File: src/rtl/alu_arbiter_if.sv
// Bus bundle between the two requesters, the response consumer and the shared ALU.
// slave is the arbiter's view; master is the environment's view.
interface alu_arbiter_if;
  logic        req0_valid;
  logic        req0_ready;
  logic [31:0] req0_val1;
  logic [31:0] req0_val2;
  logic [4:0]  req0_aluop;
  logic        req1_valid;
  logic        req1_ready;
  logic [31:0] req1_val1;
  logic [31:0] req1_val2;
  logic [4:0]  req1_aluop;
  logic        rsp_valid;
  logic        rsp_ready;
  logic        rsp_id;
  logic [31:0] rsp_result;
  logic        rsp_divz;
  logic [31:0] alu_val1;
  logic [31:0] alu_val2;
  logic [4:0]  alu_aluop;
  logic        alu_is_alu_op;
  logic [31:0] alu_result;

  modport slave (
    input  req0_valid, req0_val1, req0_val2, req0_aluop,
    input  req1_valid, req1_val1, req1_val2, req1_aluop,
    input  rsp_ready, alu_result,
    output req0_ready, req1_ready,
    output rsp_valid, rsp_id, rsp_result, rsp_divz,
    output alu_val1, alu_val2, alu_aluop, alu_is_alu_op
  );

  modport master (
    output req0_valid, req0_val1, req0_val2, req0_aluop,
    output req1_valid, req1_val1, req1_val2, req1_aluop,
    output rsp_ready, alu_result,
    input  req0_ready, req1_ready,
    input  rsp_valid, rsp_id, rsp_result, rsp_divz,
    input  alu_val1, alu_val2, alu_aluop, alu_is_alu_op
  );
endinterface

File: src/rtl/alu_arbiter.sv
// Round-robin arbiter sharing one combinational ALU between two requesters.
// Operands are held for a per-opcode latency so MUL/DIV can be multicycle paths.
module alu_arbiter #(
  parameter int unsigned MUL_CYCLES = 2,
  parameter int unsigned DIV_CYCLES = 8
) (
  input  logic         clk,
  input  logic         rst_n,
  alu_arbiter_if.slave bus
);

  localparam int unsigned DATA_W = 32;
  localparam logic [4:0] ALUOP_MUL = 5'd10;
  localparam logic [4:0] ALUOP_DIV = 5'd11;
  localparam logic [3:0] MUL_LAT   = 4'(MUL_CYCLES);
  localparam logic [3:0] DIV_LAT   = 4'(DIV_CYCLES);

  typedef enum logic [1:0] {IDLE, EXEC, RESP} state_t;

  state_t              state_q;
  logic                last_grant_q;
  logic [3:0]          cnt_q;
  logic                op_id_q;
  logic [DATA_W-1:0]   alu_val1_q;
  logic [DATA_W-1:0]   alu_val2_q;
  logic [4:0]          alu_aluop_q;
  logic                alu_is_q;
  logic                rsp_valid_q;
  logic                rsp_id_q;
  logic [DATA_W-1:0]   rsp_result_q;
  logic                rsp_divz_q;

  logic                grant_d;
  logic                accept_d;
  logic [DATA_W-1:0]   op_val1_d;
  logic [DATA_W-1:0]   op_val2_d;
  logic [4:0]          op_aluop_d;
  logic [3:0]          lat_d;
  logic                divz_d;

  // A tie goes to the requester that was not granted last.
  always_comb begin
    if (bus.req0_valid && bus.req1_valid) grant_d = ~last_grant_q;
    else                                  grant_d = bus.req1_valid;
  end

  assign bus.req0_ready = (state_q == IDLE) && !grant_d && bus.req0_valid;
  assign bus.req1_ready = (state_q == IDLE) &&  grant_d && bus.req1_valid;
  assign accept_d       = bus.req0_ready || bus.req1_ready;

  assign op_val1_d  = grant_d ? bus.req1_val1  : bus.req0_val1;
  assign op_val2_d  = grant_d ? bus.req1_val2  : bus.req0_val2;
  assign op_aluop_d = grant_d ? bus.req1_aluop : bus.req0_aluop;
  assign divz_d     = (op_aluop_d == ALUOP_DIV) && (op_val2_d == '0);

  always_comb begin
    lat_d = 4'd1;
    if (op_aluop_d == ALUOP_MUL)      lat_d = MUL_LAT;
    else if (op_aluop_d == ALUOP_DIV) lat_d = DIV_LAT;
  end

  always_ff @(posedge clk or negedge rst_n) begin
    if (!rst_n) begin
      state_q      <= IDLE;
      last_grant_q <= 1'b1;
      cnt_q        <= '0;
      op_id_q      <= 1'b0;
      alu_val1_q   <= '0;
      alu_val2_q   <= '0;
      alu_aluop_q  <= '0;
      alu_is_q     <= 1'b0;
      rsp_valid_q  <= 1'b0;
      rsp_id_q     <= 1'b0;
      rsp_result_q <= '0;
      rsp_divz_q   <= 1'b0;
    end else begin
      case (state_q)
        IDLE: begin
          if (accept_d) begin
            op_id_q      <= grant_d;
            last_grant_q <= grant_d;
            cnt_q        <= lat_d;
            if (divz_d) begin
              // Divide by zero never reaches the ALU.
              state_q      <= RESP;
              rsp_valid_q  <= 1'b1;
              rsp_id_q     <= grant_d;
              rsp_result_q <= '1;
              rsp_divz_q   <= 1'b1;
            end else begin
              state_q     <= EXEC;
              alu_val1_q  <= op_val1_d;
              alu_val2_q  <= op_val2_d;
              alu_aluop_q <= op_aluop_d;
              alu_is_q    <= 1'b1;
            end
          end
        end
        EXEC: begin
          cnt_q <= cnt_q - 4'd1;
          if (cnt_q == 4'd1) begin
            state_q      <= RESP;
            rsp_valid_q  <= 1'b1;
            rsp_id_q     <= op_id_q;
            rsp_result_q <= bus.alu_result;
            rsp_divz_q   <= 1'b0;
            alu_val1_q   <= '0;
            alu_val2_q   <= '0;
            alu_aluop_q  <= '0;
            alu_is_q     <= 1'b0;
          end
        end
        RESP: begin
          if (bus.rsp_ready) begin
            state_q     <= IDLE;
            rsp_valid_q <= 1'b0;
          end
        end
        default: state_q <= IDLE;
      endcase
    end
  end

  assign bus.rsp_valid     = rsp_valid_q;
  assign bus.rsp_id        = rsp_id_q;
  assign bus.rsp_result    = rsp_result_q;
  assign bus.rsp_divz      = rsp_divz_q;
  assign bus.alu_val1      = alu_val1_q;
  assign bus.alu_val2      = alu_val2_q;
  assign bus.alu_aluop     = alu_aluop_q;
  assign bus.alu_is_alu_op = alu_is_q;

endmodule
File: src/flat_wrapper.sv
// flat-port wrapper written by rule: the top's interface ports become plain ports
module alu_arbiter_flat 
#(
  parameter int unsigned MUL_CYCLES = 2,
  parameter int unsigned DIV_CYCLES = 8
)
  (clk, rst_n, bus_req0_valid, bus_req0_val1, bus_req0_val2, bus_req0_aluop, bus_req1_valid, bus_req1_val1, bus_req1_val2, bus_req1_aluop, bus_rsp_ready, bus_alu_result, bus_req0_ready, bus_req1_ready, bus_rsp_valid, bus_rsp_id, bus_rsp_result, bus_rsp_divz, bus_alu_val1, bus_alu_val2, bus_alu_aluop, bus_alu_is_alu_op);
  alu_arbiter_if bus_i ();
  input  logic clk;
  input  logic rst_n;
  input wire logic [$bits(bus_i.req0_valid)-1:0] bus_req0_valid;
  input wire logic [$bits(bus_i.req0_val1)-1:0] bus_req0_val1;
  input wire logic [$bits(bus_i.req0_val2)-1:0] bus_req0_val2;
  input wire logic [$bits(bus_i.req0_aluop)-1:0] bus_req0_aluop;
  input wire logic [$bits(bus_i.req1_valid)-1:0] bus_req1_valid;
  input wire logic [$bits(bus_i.req1_val1)-1:0] bus_req1_val1;
  input wire logic [$bits(bus_i.req1_val2)-1:0] bus_req1_val2;
  input wire logic [$bits(bus_i.req1_aluop)-1:0] bus_req1_aluop;
  input wire logic [$bits(bus_i.rsp_ready)-1:0] bus_rsp_ready;
  input wire logic [$bits(bus_i.alu_result)-1:0] bus_alu_result;
  output wire logic [$bits(bus_i.req0_ready)-1:0] bus_req0_ready;
  output wire logic [$bits(bus_i.req1_ready)-1:0] bus_req1_ready;
  output wire logic [$bits(bus_i.rsp_valid)-1:0] bus_rsp_valid;
  output wire logic [$bits(bus_i.rsp_id)-1:0] bus_rsp_id;
  output wire logic [$bits(bus_i.rsp_result)-1:0] bus_rsp_result;
  output wire logic [$bits(bus_i.rsp_divz)-1:0] bus_rsp_divz;
  output wire logic [$bits(bus_i.alu_val1)-1:0] bus_alu_val1;
  output wire logic [$bits(bus_i.alu_val2)-1:0] bus_alu_val2;
  output wire logic [$bits(bus_i.alu_aluop)-1:0] bus_alu_aluop;
  output wire logic [$bits(bus_i.alu_is_alu_op)-1:0] bus_alu_is_alu_op;
  assign bus_i.req0_valid = bus_req0_valid;
  assign bus_i.req0_val1 = bus_req0_val1;
  assign bus_i.req0_val2 = bus_req0_val2;
  assign bus_i.req0_aluop = bus_req0_aluop;
  assign bus_i.req1_valid = bus_req1_valid;
  assign bus_i.req1_val1 = bus_req1_val1;
  assign bus_i.req1_val2 = bus_req1_val2;
  assign bus_i.req1_aluop = bus_req1_aluop;
  assign bus_i.rsp_ready = bus_rsp_ready;
  assign bus_i.alu_result = bus_alu_result;
  assign bus_req0_ready = bus_i.req0_ready;
  assign bus_req1_ready = bus_i.req1_ready;
  assign bus_rsp_valid = bus_i.rsp_valid;
  assign bus_rsp_id = bus_i.rsp_id;
  assign bus_rsp_result = bus_i.rsp_result;
  assign bus_rsp_divz = bus_i.rsp_divz;
  assign bus_alu_val1 = bus_i.alu_val1;
  assign bus_alu_val2 = bus_i.alu_val2;
  assign bus_alu_aluop = bus_i.alu_aluop;
  assign bus_alu_is_alu_op = bus_i.alu_is_alu_op;
  alu_arbiter #(.MUL_CYCLES(MUL_CYCLES), .DIV_CYCLES(DIV_CYCLES)) u_core (.clk(clk), .rst_n(rst_n), .bus(bus_i));
endmodule
File: config.mk
export PLATFORM = ihp-sg13g2
export DESIGN_NAME = alu_arbiter_flat
export DESIGN_NICKNAME = d
export VERILOG_FILES = /design/src/rtl/alu_arbiter_if.sv /design/src/rtl/alu_arbiter.sv /design/src/flat_wrapper.sv
export SDC_FILE = /design/constraint.sdc
export NUM_CORES = 1
export LEC_CHECK = 0
export BUFFER_PORTS_ARGS = -buffer_cell sg13g2_buf_4
export CAP_MARGIN = 20
export CORE_ASPECT_RATIO = 1.5
export CORE_MARGIN = 24
export CORE_UTILIZATION = 50
export DETAILED_ROUTE_END_ITERATION = 10
export PLACE_DENSITY_LB_ADDON = 0.25
export SETUP_SLACK_MARGIN = 0.2
export SYNTH_ARGS = -nofsm -noshare
export SYNTH_HDL_FRONTEND = slang
export SYNTH_SLANG_ARGS = --single-unit
export TNS_END_PERCENT = 100
File: constraint.sdc
create_clock -name clk -period 1.42 [get_ports clk]
set_input_delay 0.071 -clock clk [delete_from_list [all_inputs] [get_ports clk]]
set_output_delay 0.071 -clock clk [all_outputs]
set_load 0.05 [all_outputs]
# --- Word-level counts from Yosys, hierarchy flattened ---
# Index checks and enable logic that the tools add are counted.
totals:
  register_bits: 113
  in_bits: 175
  out_inout_bits: 107
  elab_cells: 84
classes:
  add_sub_neg: 1
  n_eq_ne: 10
  muxes: 42
  bitwise_logic: 1
  n_reduce_logical: 18
op_table:
  columns: ["cell", "count"]
  rows:
  - ["$mux 32", 10]
  - ["$pmux 32 s2", 3]
  - ["$logic_not 32->1", 1]
  - ["$mux 5", 4]
  - ["$mux 4", 3]
  - ["$mux 1", 11]
  - ["$eq 5x4->1 const B", 2]
  - ["$pmux 5 s2", 1]
  - ["$mux 2", 4]
  - ["$pmux 4 s2", 1]
  - ["$reduce_and 4->1", 2]
  - ["$logic_and 1x1->1", 6]
  - ["$ne 2x1->1 const B", 3]
  - ["$pmux 1 s2", 3]
  - ["$pmux 2 s3", 1]
  - ["$reduce_and 5->1", 1]
  - ["$eq 4x1->1 const B", 1]
  - ["$ne 2x2->1 const B", 2]
  - ["$reduce_and 2->1", 2]
  - ["$sub 4x1->4 const B", 1]
  - ["$pmux 1 s3", 1]
  - ["$reduce_and 3->1", 1]
  - ["$reduce_bool 3->1", 1]
  - ["$eq 2x1->1 const B", 1]
  - ["6 further kinds", 6]

# --- Logic depth before layout (Yosys ltp) ---
# Gate-level depths: netlist of run 1.
logic_depth:
  ltp_word: 8
  mapped_depth: 10
  ltp_nobuf: 6

# --- Least setup slack after synthesis of run 1 ---
# Ideal clock, no wire load.
synth_timing:
  kind: "register -> register"
  start: "register u_core.last_grant_q"
  end: "register u_core.alu_aluop_q[2] (netlist: u_core.bus.alu_aluop[2])"
  setup_ps: 118
  t_arrival_ps: 1157
  required_ps: 1302
  setup_slack_ps: 144
  path_stages_with_launch: 11
  n_path_buf: 4
  period_less_slack_ps: 1276
  path_cell_list: "dfrbpq_1 nand2b_1 and2_1 buf_8 nor4_2 a21o_2 buf_8 a21o_2 buf_16 buf_16 a21o_1"
synth_via:
  elab_chain_len: 8
  word_cells_on_any_way: 19
  classes_between: "eq/ne: 3; mux: 6; bitwise: 1; reduce/logical: 9"
synth_lines:
  columns: ["element", "line_no", "text"]
  rows:
  - ["from (decl)", "alu_arbiter.sv:21", "logic last_grant_q;"]
  - ["from (signal assigned)", "alu_arbiter.sv:81", "last_grant_q <= grant_d;"]
  - ["$not 1->1 (*)", "alu_arbiter.sv:43", "if (bus.req0_valid && bus.req1_valid) grant_d = ~last_grant_q;"]
  - ["$mux 1 (*)", "alu_arbiter.sv:43", null]
  - ["branches (longest 6 deep; another with $mux 32)", null, null]
  - ["to (signal assigned)", "alu_arbiter.sv:94", "alu_aluop_q <= op_aluop_d;"]
  - ["to (decl)", "alu_arbiter.sv:26", "logic [4:0] alu_aluop_q;"]
# Mark *: on every way between the ends. The select of a mux whose other input is x is not followed.
# A chain may end at the register's enable or synchronous reset.

# --- Final worst setup path of run 1 ---
layout_timing:
  start: "register u_core.last_grant_q"
  end: "register u_core.rsp_valid_q (netlist: u_core.bus.rsp_valid)"
layout_via:
  elab_chain_len: 8
  word_cells_on_any_way: 16
  classes_between: "eq/ne: 3; mux: 3; bitwise: 1; reduce/logical: 9"
layout_lines:
  columns: ["element", "line_no", "text"]
  rows:
  - ["$not 1->1 (*)", "alu_arbiter.sv:43", null]
  - ["$mux 1 (*)", "alu_arbiter.sv:43", null]
  - ["branches (longest 5 deep; another with $mux 32)", null, null]
  - ["$reduce_and 5->1 (no line) (*)", null, null]
  - ["to (signal assigned)", "alu_arbiter.sv:72", "rsp_valid_q <= 1'b0;"]
  - ["to (signal assigned)", "alu_arbiter.sv:86", "rsp_valid_q <= 1'b1;"]
  - ["to (signal assigned)", "alu_arbiter.sv:103", "rsp_valid_q <= 1'b1;"]
  - ["to (decl)", "alu_arbiter.sv:28", "logic rsp_valid_q;"]
# Mark *: on every way between the ends.

==> results.txt, run 1 <==
status - finished, violations left
failing checks - fanout limit
Area after DPL - 0.0149 mm^2
dpl cells - 960
area of the multi-input gates - 0.00396 mm^2
#FFs+latches synth - 113
Area Growth Syn to Fin - 77.3%
GRT Util Overall - 14.6%
Max VDD drop - 18700 uV
register cell area after layout - 0.00554 mm^2
Via Count - 7302
fin cells - 1174
Mapped Nets - 811
CTS root buffer - buf_8
vias in the first global route - 7186
Seq/Total Area, Yosys - 51.1%
fmax - 723 MHz
Die Height - 228 um
Metal2 WL - 22100 um
WHS - 0.00627 ns
CTS tree - done
Syn. warnings - 1
filler instances - 527
initial antenna violation count - 0
Avg Inst Size Synth - 17.0 um^2
Setup Crit Path Kind - reg -> reg
largest net degree at the start of global routing - 17
Final nets - 1336
DP HPWL - 27000 um
MaxCap Viol Count - 0
clk_skew - 0.0184 ns
Critical Path RT - 1.65 ns
Slew @ Worst Pin - 0.276 ns
Metal4 wire length - 3530 um
CORE AREA - 0.0213 mm^2
worst skew pair latency - 0.37 ns
Critical Path Start Type - register
first-pass GRT wire length - 60200 um
post-route cell area - 0.0192 mm^2
Hold Crit Class - in -> reg
TritonCTS buffer count - 49
worst endpoint data arrival time - 1.61 ns
initial DRC count - 591
DRT Wirelength - 42500 um
post-route antenna net violation count - 0
routed vias/inst - 6.22
GPL Wtd Cong - 0.642
IO Pins - 282
DRC - 0
Pwr Density - 998 mW/mm^2
Initial Util - 50.8%
Max-slew headroom - 89.0%
wire length on Metal3 - 16900 um
post-route clock period utilization - 97.4%
final slew viol count - 0
htree depth - 5
Final Hold Fails - 0
max-fanout violation count - 1
leakage - 398 nW
drt pass-1 iters - 5
Ant. Diodes - 0
Core Rows - 47
die footprint - 0.0384 mm^2
clock buffer depth - 3
RSZ-0062 raised after global routing - true
worst-path fanout max - 3
Die W - 168 um
Core Util, Final - 90.0%
clk sink count - 113
final setup fails - 0
Avg WL per Cell - 36.2 um
Clock Pin Slew Worst Setup and Hold Paths - 0.02 ns
Syn Inst Count - 636
share of layout cells above drive strength 1 - 35.0%
Tmin final - 1.38 ns
GRT overflow - 0
IO buf count - 281
synth unique cells - 30
TAP cells - 0
Netlist Area Pre-Place - 0.0108 mm^2
Worst Setup End Kind - register
## flip-flops by register name, summed over array words and instances (netlist names), 2 cells and up
name and flops:
u_core.bus.alu_val1 32, u_core.bus.alu_val2 32, u_core.bus.rsp_result 32, u_core.bus.alu_aluop 5, u_core.cnt_q 4, u_core.state_q 2
## path summary, 6_finish.rpt
kind	end	slack [ns]	cells after the start	from
max reg2reg	u_core.bus.rsp_valid	0.04	9	u_core.last_grant_q
min	u_core.bus.alu_val1[10]	0.006	4	bus_req1_val1[10]
max in group asynchronous	u_core.bus.rsp_result[23]	0.93	3	rst_n
max	u_core.bus.rsp_valid	0.04	9	u_core.last_grant_q
min in group asynchronous	u_core.bus.alu_val1[8]	0.06	2	rst_n
min reg2reg	u_core.bus.rsp_result[15]	0.29	2	u_core.bus.rsp_result[15]
## stage by stage
step                      total power [mW]  worst slack (ns)  TNS (ns)
after floorplan                       10.9             0.199         0
after global placement                12.9           -0.0977     -6.36
after detailed placement              13.1            -0.137     -6.98
after CTS                             18.6            0.0733         0
after global routing                  19.8           -0.0306    -0.342
final                                 19.1            0.0375         0
## timing repair
action	4_1_cts	5_1_grt
hold endpoints to repair	81	1
setup buffers	13	14
setup endpoints to repair	109	112
hold buffers	123	1
pin swaps	67	16
resized for setup	33	38
## routing by layer
metal / vias up / global-route usage (%) / share of wire (%)
Metal1: 3290 / - / -
Metal3: 468 / 19.6 / 40
Metal5: - / 0 / 0.11
Metal2: 3540 / 39.6 / 52
Metal4: 4 / 1.69 / 8.3
## critical path, cell delays in order, from the launching register on
cell and delay (ns):
dfrbpq_2 0.18, nand2b_2 0.09, nand4_1 0.16, nor4_2 0.20, a21o_2 0.15, buf_1 0.08
buf_1 0.07, buf_2 0.09, o21ai_1 0.07, a221oi_1 0.15
## cell usage after synthesis, drive strengths merged
cell type	n	area [um^2]
or2	2	18.1
inv	105	572
a21o	36	461
nor2	11	79.8
nor4	17	283
nand3b	1	12.7
nand3	36	327
mux2	37	671
a22oi	32	347
buf	43	767
o21ai	49	445
and3	1	12.7
nand2	77	559
and2	6	54.4
dlygate4sd1	2	29.0
a21oi	41	377
nor2b	7	67.1
nand4	7	76.2
a221oi	2	29.0
dfrbpq	113	5540
nand2b	6	54.4
nor3	5	45.4
## logic make-up (layout without fill, tap and decap cells)
family	after synthesis	count (layout)	share of synthesized area, %
DFF	113	113	51.1
AOI/OAI and AO/OA	160	160	15.3
and+or+nand+nor	176	176	14.7
buffers and inverters	150	688	12.6
muxes	37	37	6.20
## layout make-up
type / count / area share [%]
multi-input combinational: 373 / 20.7
clock inverter: 15 / 0.426
inverter: 105 / 2.98
timing repair buffer: 519 / 39.2
clock buffer: 49 / 7.84
sequential: 113 / 28.9
## power by group
part	internal, mW	switching [mW]
Sequential	6.04	0.533
Combinational	3.41	4.43
Clock	3.36	1.37
## placed cells by master (no fill, tap or decap)
cell / synthesis / layout
a21o_2: 2 / 2
and2_1: 6 / 4
nor2b_1: 6 / 6
dlygate4sd3_1: 0 / 123
buf_8: 7 / 56
a21o_1: 34 / 34
nand2_1: 77 / 75
buf_16: 8 / 20
nand4_1: 7 / 7
buf_2: 4 / 22
nand2b_1: 6 / 5
nor3_1: 5 / 5
o21ai_1: 49 / 49
nand3b_1: 1 / 1
mux2_2: 0 / 1
dfrbpq_2: 0 / 3
nor2_1: 11 / 9
a21oi_1: 40 / 37
nor2_2: 0 / 2
nand3_1: 36 / 36
a21oi_2: 1 / 4
nand2_2: 0 / 2
a221oi_1: 2 / 2
nor4_1: 8 / 8
nor4_2: 9 / 9
mux2_1: 37 / 36
buf_4: 4 / 286
and2_2: 0 / 2
dfrbpq_1: 113 / 110
and3_1: 1 / 1
nor2b_2: 1 / 1
a22oi_1: 32 / 32
nand2b_2: 0 / 1
buf_1: 20 / 61
inv_1: 105 / 120
or2_1: 2 / 2
Power figures use the tool's default switching activity.
==> run 2: changes to the inputs <==
Settings changed: GPL_TIMING_DRIVEN from default to 0, PLACE_DENSITY from default to 0.83, PLACE_DENSITY_LB_ADDON 0.25 to default, RECOVER_POWER from default to 50.
==> results.txt, run 2 (synthesized netlist as in run 1, its figures left out) <==
status - finished, violations left
failing checks - hold timing, fanout limit, setup timing
Ant. Diodes - 0 (unchanged)
Power Total - 22.3 mW (+17%)
Pwr Density - 1070 mW/mm^2 (+7.2%)
TAP cells - 0 (unchanged)
Max VDD drop - 18900 uV (+0.65%)
TritonCTS buffer count - 49 (unchanged)
worst endpoint data arrival time - 2.10 ns (+0.49 ns)
worst-path fanout max - 8 (+5)
DP HPWL - 28400 um (+5.1%)
fmax - 540 MHz (-25%)
drt pass-1 iters - 5 (unchanged)
Place WS - -0.474 ns (-0.337 ns)
Critical Path Start Type - register
area of the multi-input gates - 0.00398 mm^2 (+0.46%)
Core Rows - 47 (unchanged)
htree depth - 5 (unchanged)
Die Height - 228 um (unchanged)
die footprint - 0.0384 mm^2 (unchanged)
CTS tree - done
first-pass GRT wire length - 72400 um (+20%)
post-route antenna net violation count - 0 (unchanged)
DRC - 0 (unchanged)
Die W - 168 um (unchanged)
Final nets - 1386 (+3.7%)
Initial Util - 50.8% (unchanged)
register cell area after layout - 0.00554 mm^2 (about the same)
Avg WL per Cell - 54.8 um (+51%)
WHS - -0.0159 ns (-0.0222 ns)
worst skew pair latency - 0.38 ns (about the same)
DRT Wirelength - 67100 um (+58%)
filler instances - 175 (-67%)
clk_skew - 0.0160 ns (-0.00240 ns)
post-route clock period utilization - 130% (+33 points)
final slew viol count - 0 (unchanged)
CORE AREA - 0.0213 mm^2 (unchanged)
Hold Crit Class - in -> reg
Max-slew headroom - 83.9% (-5.1 points)
fin cells - 1224 (+4.3%)
Area Growth Syn to Fin - 92.8%
Clock Pin Slew Worst Setup and Hold Paths - 0.03 ns (about the same)
initial antenna violation count - 0 (unchanged)
routed vias/inst - 7.71 (+24%)
GPL Wtd Cong - 0.634 (-1.3%)
final setup fails - 112 (+112)
Area after DPL - 0.0153 mm^2 (+2.4%)
IO Pins - 282 (unchanged)
max-fanout violation count - 1 (unchanged)
r2r setup slk - -0.43 ns (-0.47 ns)
post-route cell area - 0.0209 mm^2 (+8.8%)
Worst Setup End Kind - register
min setup slack post-route - -0.432 ns (-0.469 ns)
MaxCap Viol Count - 0 (unchanged)
Slew @ Worst Pin - 0.405 ns (+0.129 ns)
clock buffer depth - 3 (unchanged)
Core Util, Final - 97.9% (+7.9 points)
clk sink count - 113 (unchanged)
share of layout cells above drive strength 1 - 36.2% (+1.2 points)
Critical Path RT - 1.66 ns (about the same)
Tmin final - 1.85 ns (+0.469 ns)
RSZ-0062 raised after global routing - true
Final Hold Fails - 1 (+1)
setup TNS - -36.20 ns (-36.20 ns)
Via Count - 9440 (+29%)
GRT Util Overall - 17.8% (+3.3 points)
vias in the first global route - 7961 (+11%)
CTS root buffer - buf_8
commonest non-fill, non-tap cell in the layout - buf_4
Setup Crit Path Kind - reg -> reg
initial DRC count - 1407 (+140%)
largest net degree at the start of global routing - 17 (unchanged)
IO buf count - 281 (unchanged)
leakage - 386 nW (-2.9%)
GRT overflow - 0 (unchanged)
dpl cells - 971 (+1.1%)
most frequent cells in the layout - 284 x buf_4, 131 x dlygate4sd3_1, 120 x inv_1
run 2: cell types whose count changed in the layout (fill, tap and decap cells not counted), sizes merged:
cell         change
dlygate4sd3      +8
buf             +39
dlygate4sd1      +2
dlygate4sd2      +1
run 2: power breakdown:
part / switching [mW] / internal, mW / total, mW
Clock: 1.75 / 3.38 / 5.13
Combinational: 5.73 / 4.72 / 10.4
Sequential: 0.719 / 6.03 / 6.75
run 2: path summary, 6_finish.rpt:
kind                                          from                      end  depth (start not counted)
max                            u_core.last_grant_q  u_core.bus.alu_val1[24]                         12
min                              bus_req0_val2[25]  u_core.bus.alu_val2[25]                          4
max reg2reg                    u_core.last_grant_q  u_core.bus.alu_val1[24]                         12
min reg2reg                u_core.bus.alu_val2[30]  u_core.bus.alu_val2[30]                          1
max in group asynchronous                    rst_n   u_core.bus.alu_val2[0]                          6
min in group asynchronous                    rst_n   u_core.bus.alu_val2[8]                          2
run 2: worst max-delay path, cell delays in order, from the launching register on:
cell,delay [ns]
dfrbpq_2,0.19
nand2b_2,0.12
nand4_1,0.23
nor4_2,0.31
buf_1,0.21
a21oi_1,0.08
buf_2,0.11
buf_8,0.10
buf_16,0.08
buf_16,0.08
buf_1,0.07
nand3_1,0.07
o21ai_1,0.07
run 2: per-layer routing:
| metal | vias up | wire length (um) | GRT usage [%] |
|---|---|---|---|
| Metal4 | 88 | 17000 | 4.84 |
| Metal2 | 4544 | 27300 | 47.8 |
| Metal5 | - | 418 | 0 |
| Metal3 | 1415 | 22400 | 22.4 |
| Metal1 | 3393 | - | - |
run 2: cell type report:
class,instances,share of cell area [%]
repair buffers,524,39.3
clock buffers,49,7.21
clock inverters,15,0.391
multi-input cells,373,19.1
flip-flops and latches,113,26.5
plain buffers,45,4.78
inverters,105,2.74
run 2: repair_timing:
action	4_1_cts	5_1_grt
pin swaps	81	20
endpoints found under the hold margin	84	2
gates resized for setup	112	50
hold buffers	127	4
endpoints found under the setup margin	111	112
setup buffers	26	32
==> run 3: changes to the inputs <==
Settings changed: MAX_ROUTING_LAYER from default to Metal4, SLEW_MARGIN from default to 10.
==> results.txt, run 3 (synthesized netlist as in run 1, its figures left out) <==
status - finished, violations left
TritonCTS buffer count - 49 (unchanged)
clk sink count - 113 (unchanged)
worst skew pair latency - 0.38 ns (about the same)
clock buffer depth - 3 (unchanged)
RSZ-0062 raised after global routing - true
Clock Pin Slew Worst Setup and Hold Paths - 0.03 ns (about the same)
Slew @ Worst Pin - 0.330 ns (-0.0751 ns)
Avg WL per Cell - 49.0 um (-11%)
Worst Setup End Kind - register
Sw Pwr - 7.73 mW (-5.8%)
Via Count - 8902 (-5.7%)
share of layout cells above drive strength 1 - 36.1% (-0.095 points)
clk_skew - 0.0240 ns (+0.00792 ns)
Max-slew headroom - 86.9% (+3.0 points)
WHS - 0.0207 ns (+0.0367 ns)
Setup Crit Path Kind - reg -> reg
routed vias/inst - 7.24 (-6.2%)
most frequent cells in the layout - 277 x buf_4, 129 x dlygate4sd3_1, 120 x inv_1
Die W - 168 um (unchanged)
Area after DPL - 0.0153 mm^2 (unchanged)
Pwr Density - 1050 mW/mm^2 (-2.2%)
Die Height - 228 um (unchanged)
internal power - 14.1 mW (about the same)
failing checks - fanout limit, setup timing
Critical Path Start Type - register
first-pass GRT wire length - 72800 um (+0.56%)
r2r setup slk - -0.22 ns (+0.21 ns)
GRT overflow - 0 (unchanged)
TAP cells - 0 (unchanged)
IO Pins - 282 (unchanged)
DP HPWL - 28400 um (unchanged)
largest net degree at the start of global routing - 17 (unchanged)
Hold Crit Class - in -> reg
Core Rows - 47 (unchanged)
commonest non-fill, non-tap cell in the layout - buf_4
Area Growth Syn to Fin - 92.9% (about the same)
worst r2r src - u_core.state_q[1]
Switching Fraction - 35.4% (-1.4 points)
post-route cell area - 0.0209 mm^2 (about the same)
GPL Wtd Cong - 0.800 (+26%)
MaxCap Viol Count - 0 (unchanged)
die footprint - 0.0384 mm^2 (unchanged)
Place WS - -0.474 ns (unchanged)
R2R cell count - 9 (-3)
DRC - 0 (unchanged)
Worst Setup SP - u_core.state_q[1]
final setup fails - 104 (-7.1%)
worst-path fanout max - 8 (unchanged)
fmax - 610 MHz (+13%)
CTS root buffer - buf_8
initial DRC count - 1109 (-21%)
Initial Util - 50.8% (unchanged)
worst endpoint data arrival time - 1.85 ns (-0.25 ns)
Critical Path RT - 1.63 ns (-0.03 ns)
initial antenna violation count - 0 (unchanged)
drt pass-1 iters - 4 (-1)
R2R Path End - u_core.bus.alu_val1[3]
post-route antenna net violation count - 0 (unchanged)
Critical Path Sink - u_core.bus.alu_val1[3]
leakage - 388 nW (+0.52%)
Ant. Diodes - 0 (unchanged)
final slew viol count - 0 (unchanged)
IO buf count - 281 (unchanged)
vias in the first global route - 7988 (+0.34%)
Max VDD drop - 25100 uV (+33%)
clock share of power - 22.7% (-0.3 points)
Final Hold Fails - 0 (-1)
GRT Util Overall - 24.8% (+6.9 points)
Tmin final - 1.64 ns (-0.213 ns)
max-fanout violation count - 1 (unchanged)
filler instances - 152 (-13%)
CTS tree - done
post-route clock period utilization - 115% (-15 points)
htree depth - 5 (unchanged)
Flop pwr share - 30.7% (+0.5 points)
Comb pwr share - 46.6% (-0.2 points)
DRT Wirelength - 60300 um (-10%)
min setup slack post-route - -0.218 ns (+0.213 ns)
CORE AREA - 0.0213 mm^2 (unchanged)
Final nets - 1392 (+0.43%)
[run 3: critical path: stages, from the launching register on]
cell      delay, ns
dfrbpq_2       0.20
buf_16         0.09
or2_1          0.12
buf_1          0.16
nor2_1         0.10
buf_2          0.16
buf_1          0.13
buf_1          0.20
nand3_1        0.20
o21ai_1        0.12
[run 3: how the worst min path moves through the flow]
| stage | from | to | slack, ns | depth (start not counted) |
|---|---|---|---|---|
| 6_report | bus_req1_val1[28] | u_core.bus.alu_val1[28] | 0.02 | 4 |
| 5_1_grt | bus_req0_val2[25] | u_core.bus.alu_val2[25] | -0.003 | 4 |
| 4_1_cts | bus_req0_val1[12] | u_core.bus.alu_val1[12] | 0.0002 | 4 |
| 3_5_place_dp | bus_rsp_ready | u_core.state_q[1] | 0.24 | 2 |
| 3_3_place_gp | bus_rsp_ready | u_core.state_q[1] | 0.23 | 2 |
| 2_1_floorplan | bus_rsp_ready | u_core.state_q[1] | 0.15 | 1 |
[run 3: power groups by stage]
stage | logic, mW | clock network (mW) | registers [mW]
global placement | 6.84 | 0 | 6.46
finish | 10.2 | 4.96 | 6.70
CTS | 8.62 | 4.74 | 6.50
detailed placement | 7.16 | 0 | 6.50
floorplan | 2.71 | 0 | 8.20
global route | 10.5 | 5.07 | 6.74
[run 3: routing by layer]
metal / GRT usage (%) / vias up / wire length (um)
Metal5: - / - / 0
Metal4: 5.63 / 0 / 11900
Metal3: 22.4 / 1116 / 21500
Metal2: 47.0 / 4380 / 26900
Metal1: - / 3406 / -
[run 3: metrics by stage]
stage	utilization [%]	std cells	power [mW]	setup TNS [ns]
final	97.9	1230	21.8	-8.96
after CTS	94.5	1188	19.9	-0.179
after global routing	97.9	1230	22.3	-16.32
after detailed placement	71.7	971	13.7	-24.05
after global placement	69.9	917	13.3	-3.02
after floorplan	-	636	10.9	0
[run 3: final cells by class]
class	instances	area (um^2)	area share (%)
Sequential cell	113	5540	26.5
Inverter	105	572	2.74
Clock inverter	15	81.6	0.391
Buffer	45	998	4.78
Timing Repair Buffer	530	8180	39.2
Clock buffer	49	1500	7.20
Multi-Input combinational cell	373	4000	19.2
[run 3: timing repair]
action	4_1_cts	5_1_grt
setup buffers	26	40
setup endpoints to repair	111	112
pin swaps	81	24
endpoints found under the hold margin	84	1
gates resized for setup	112	60
hold buffers	127	2
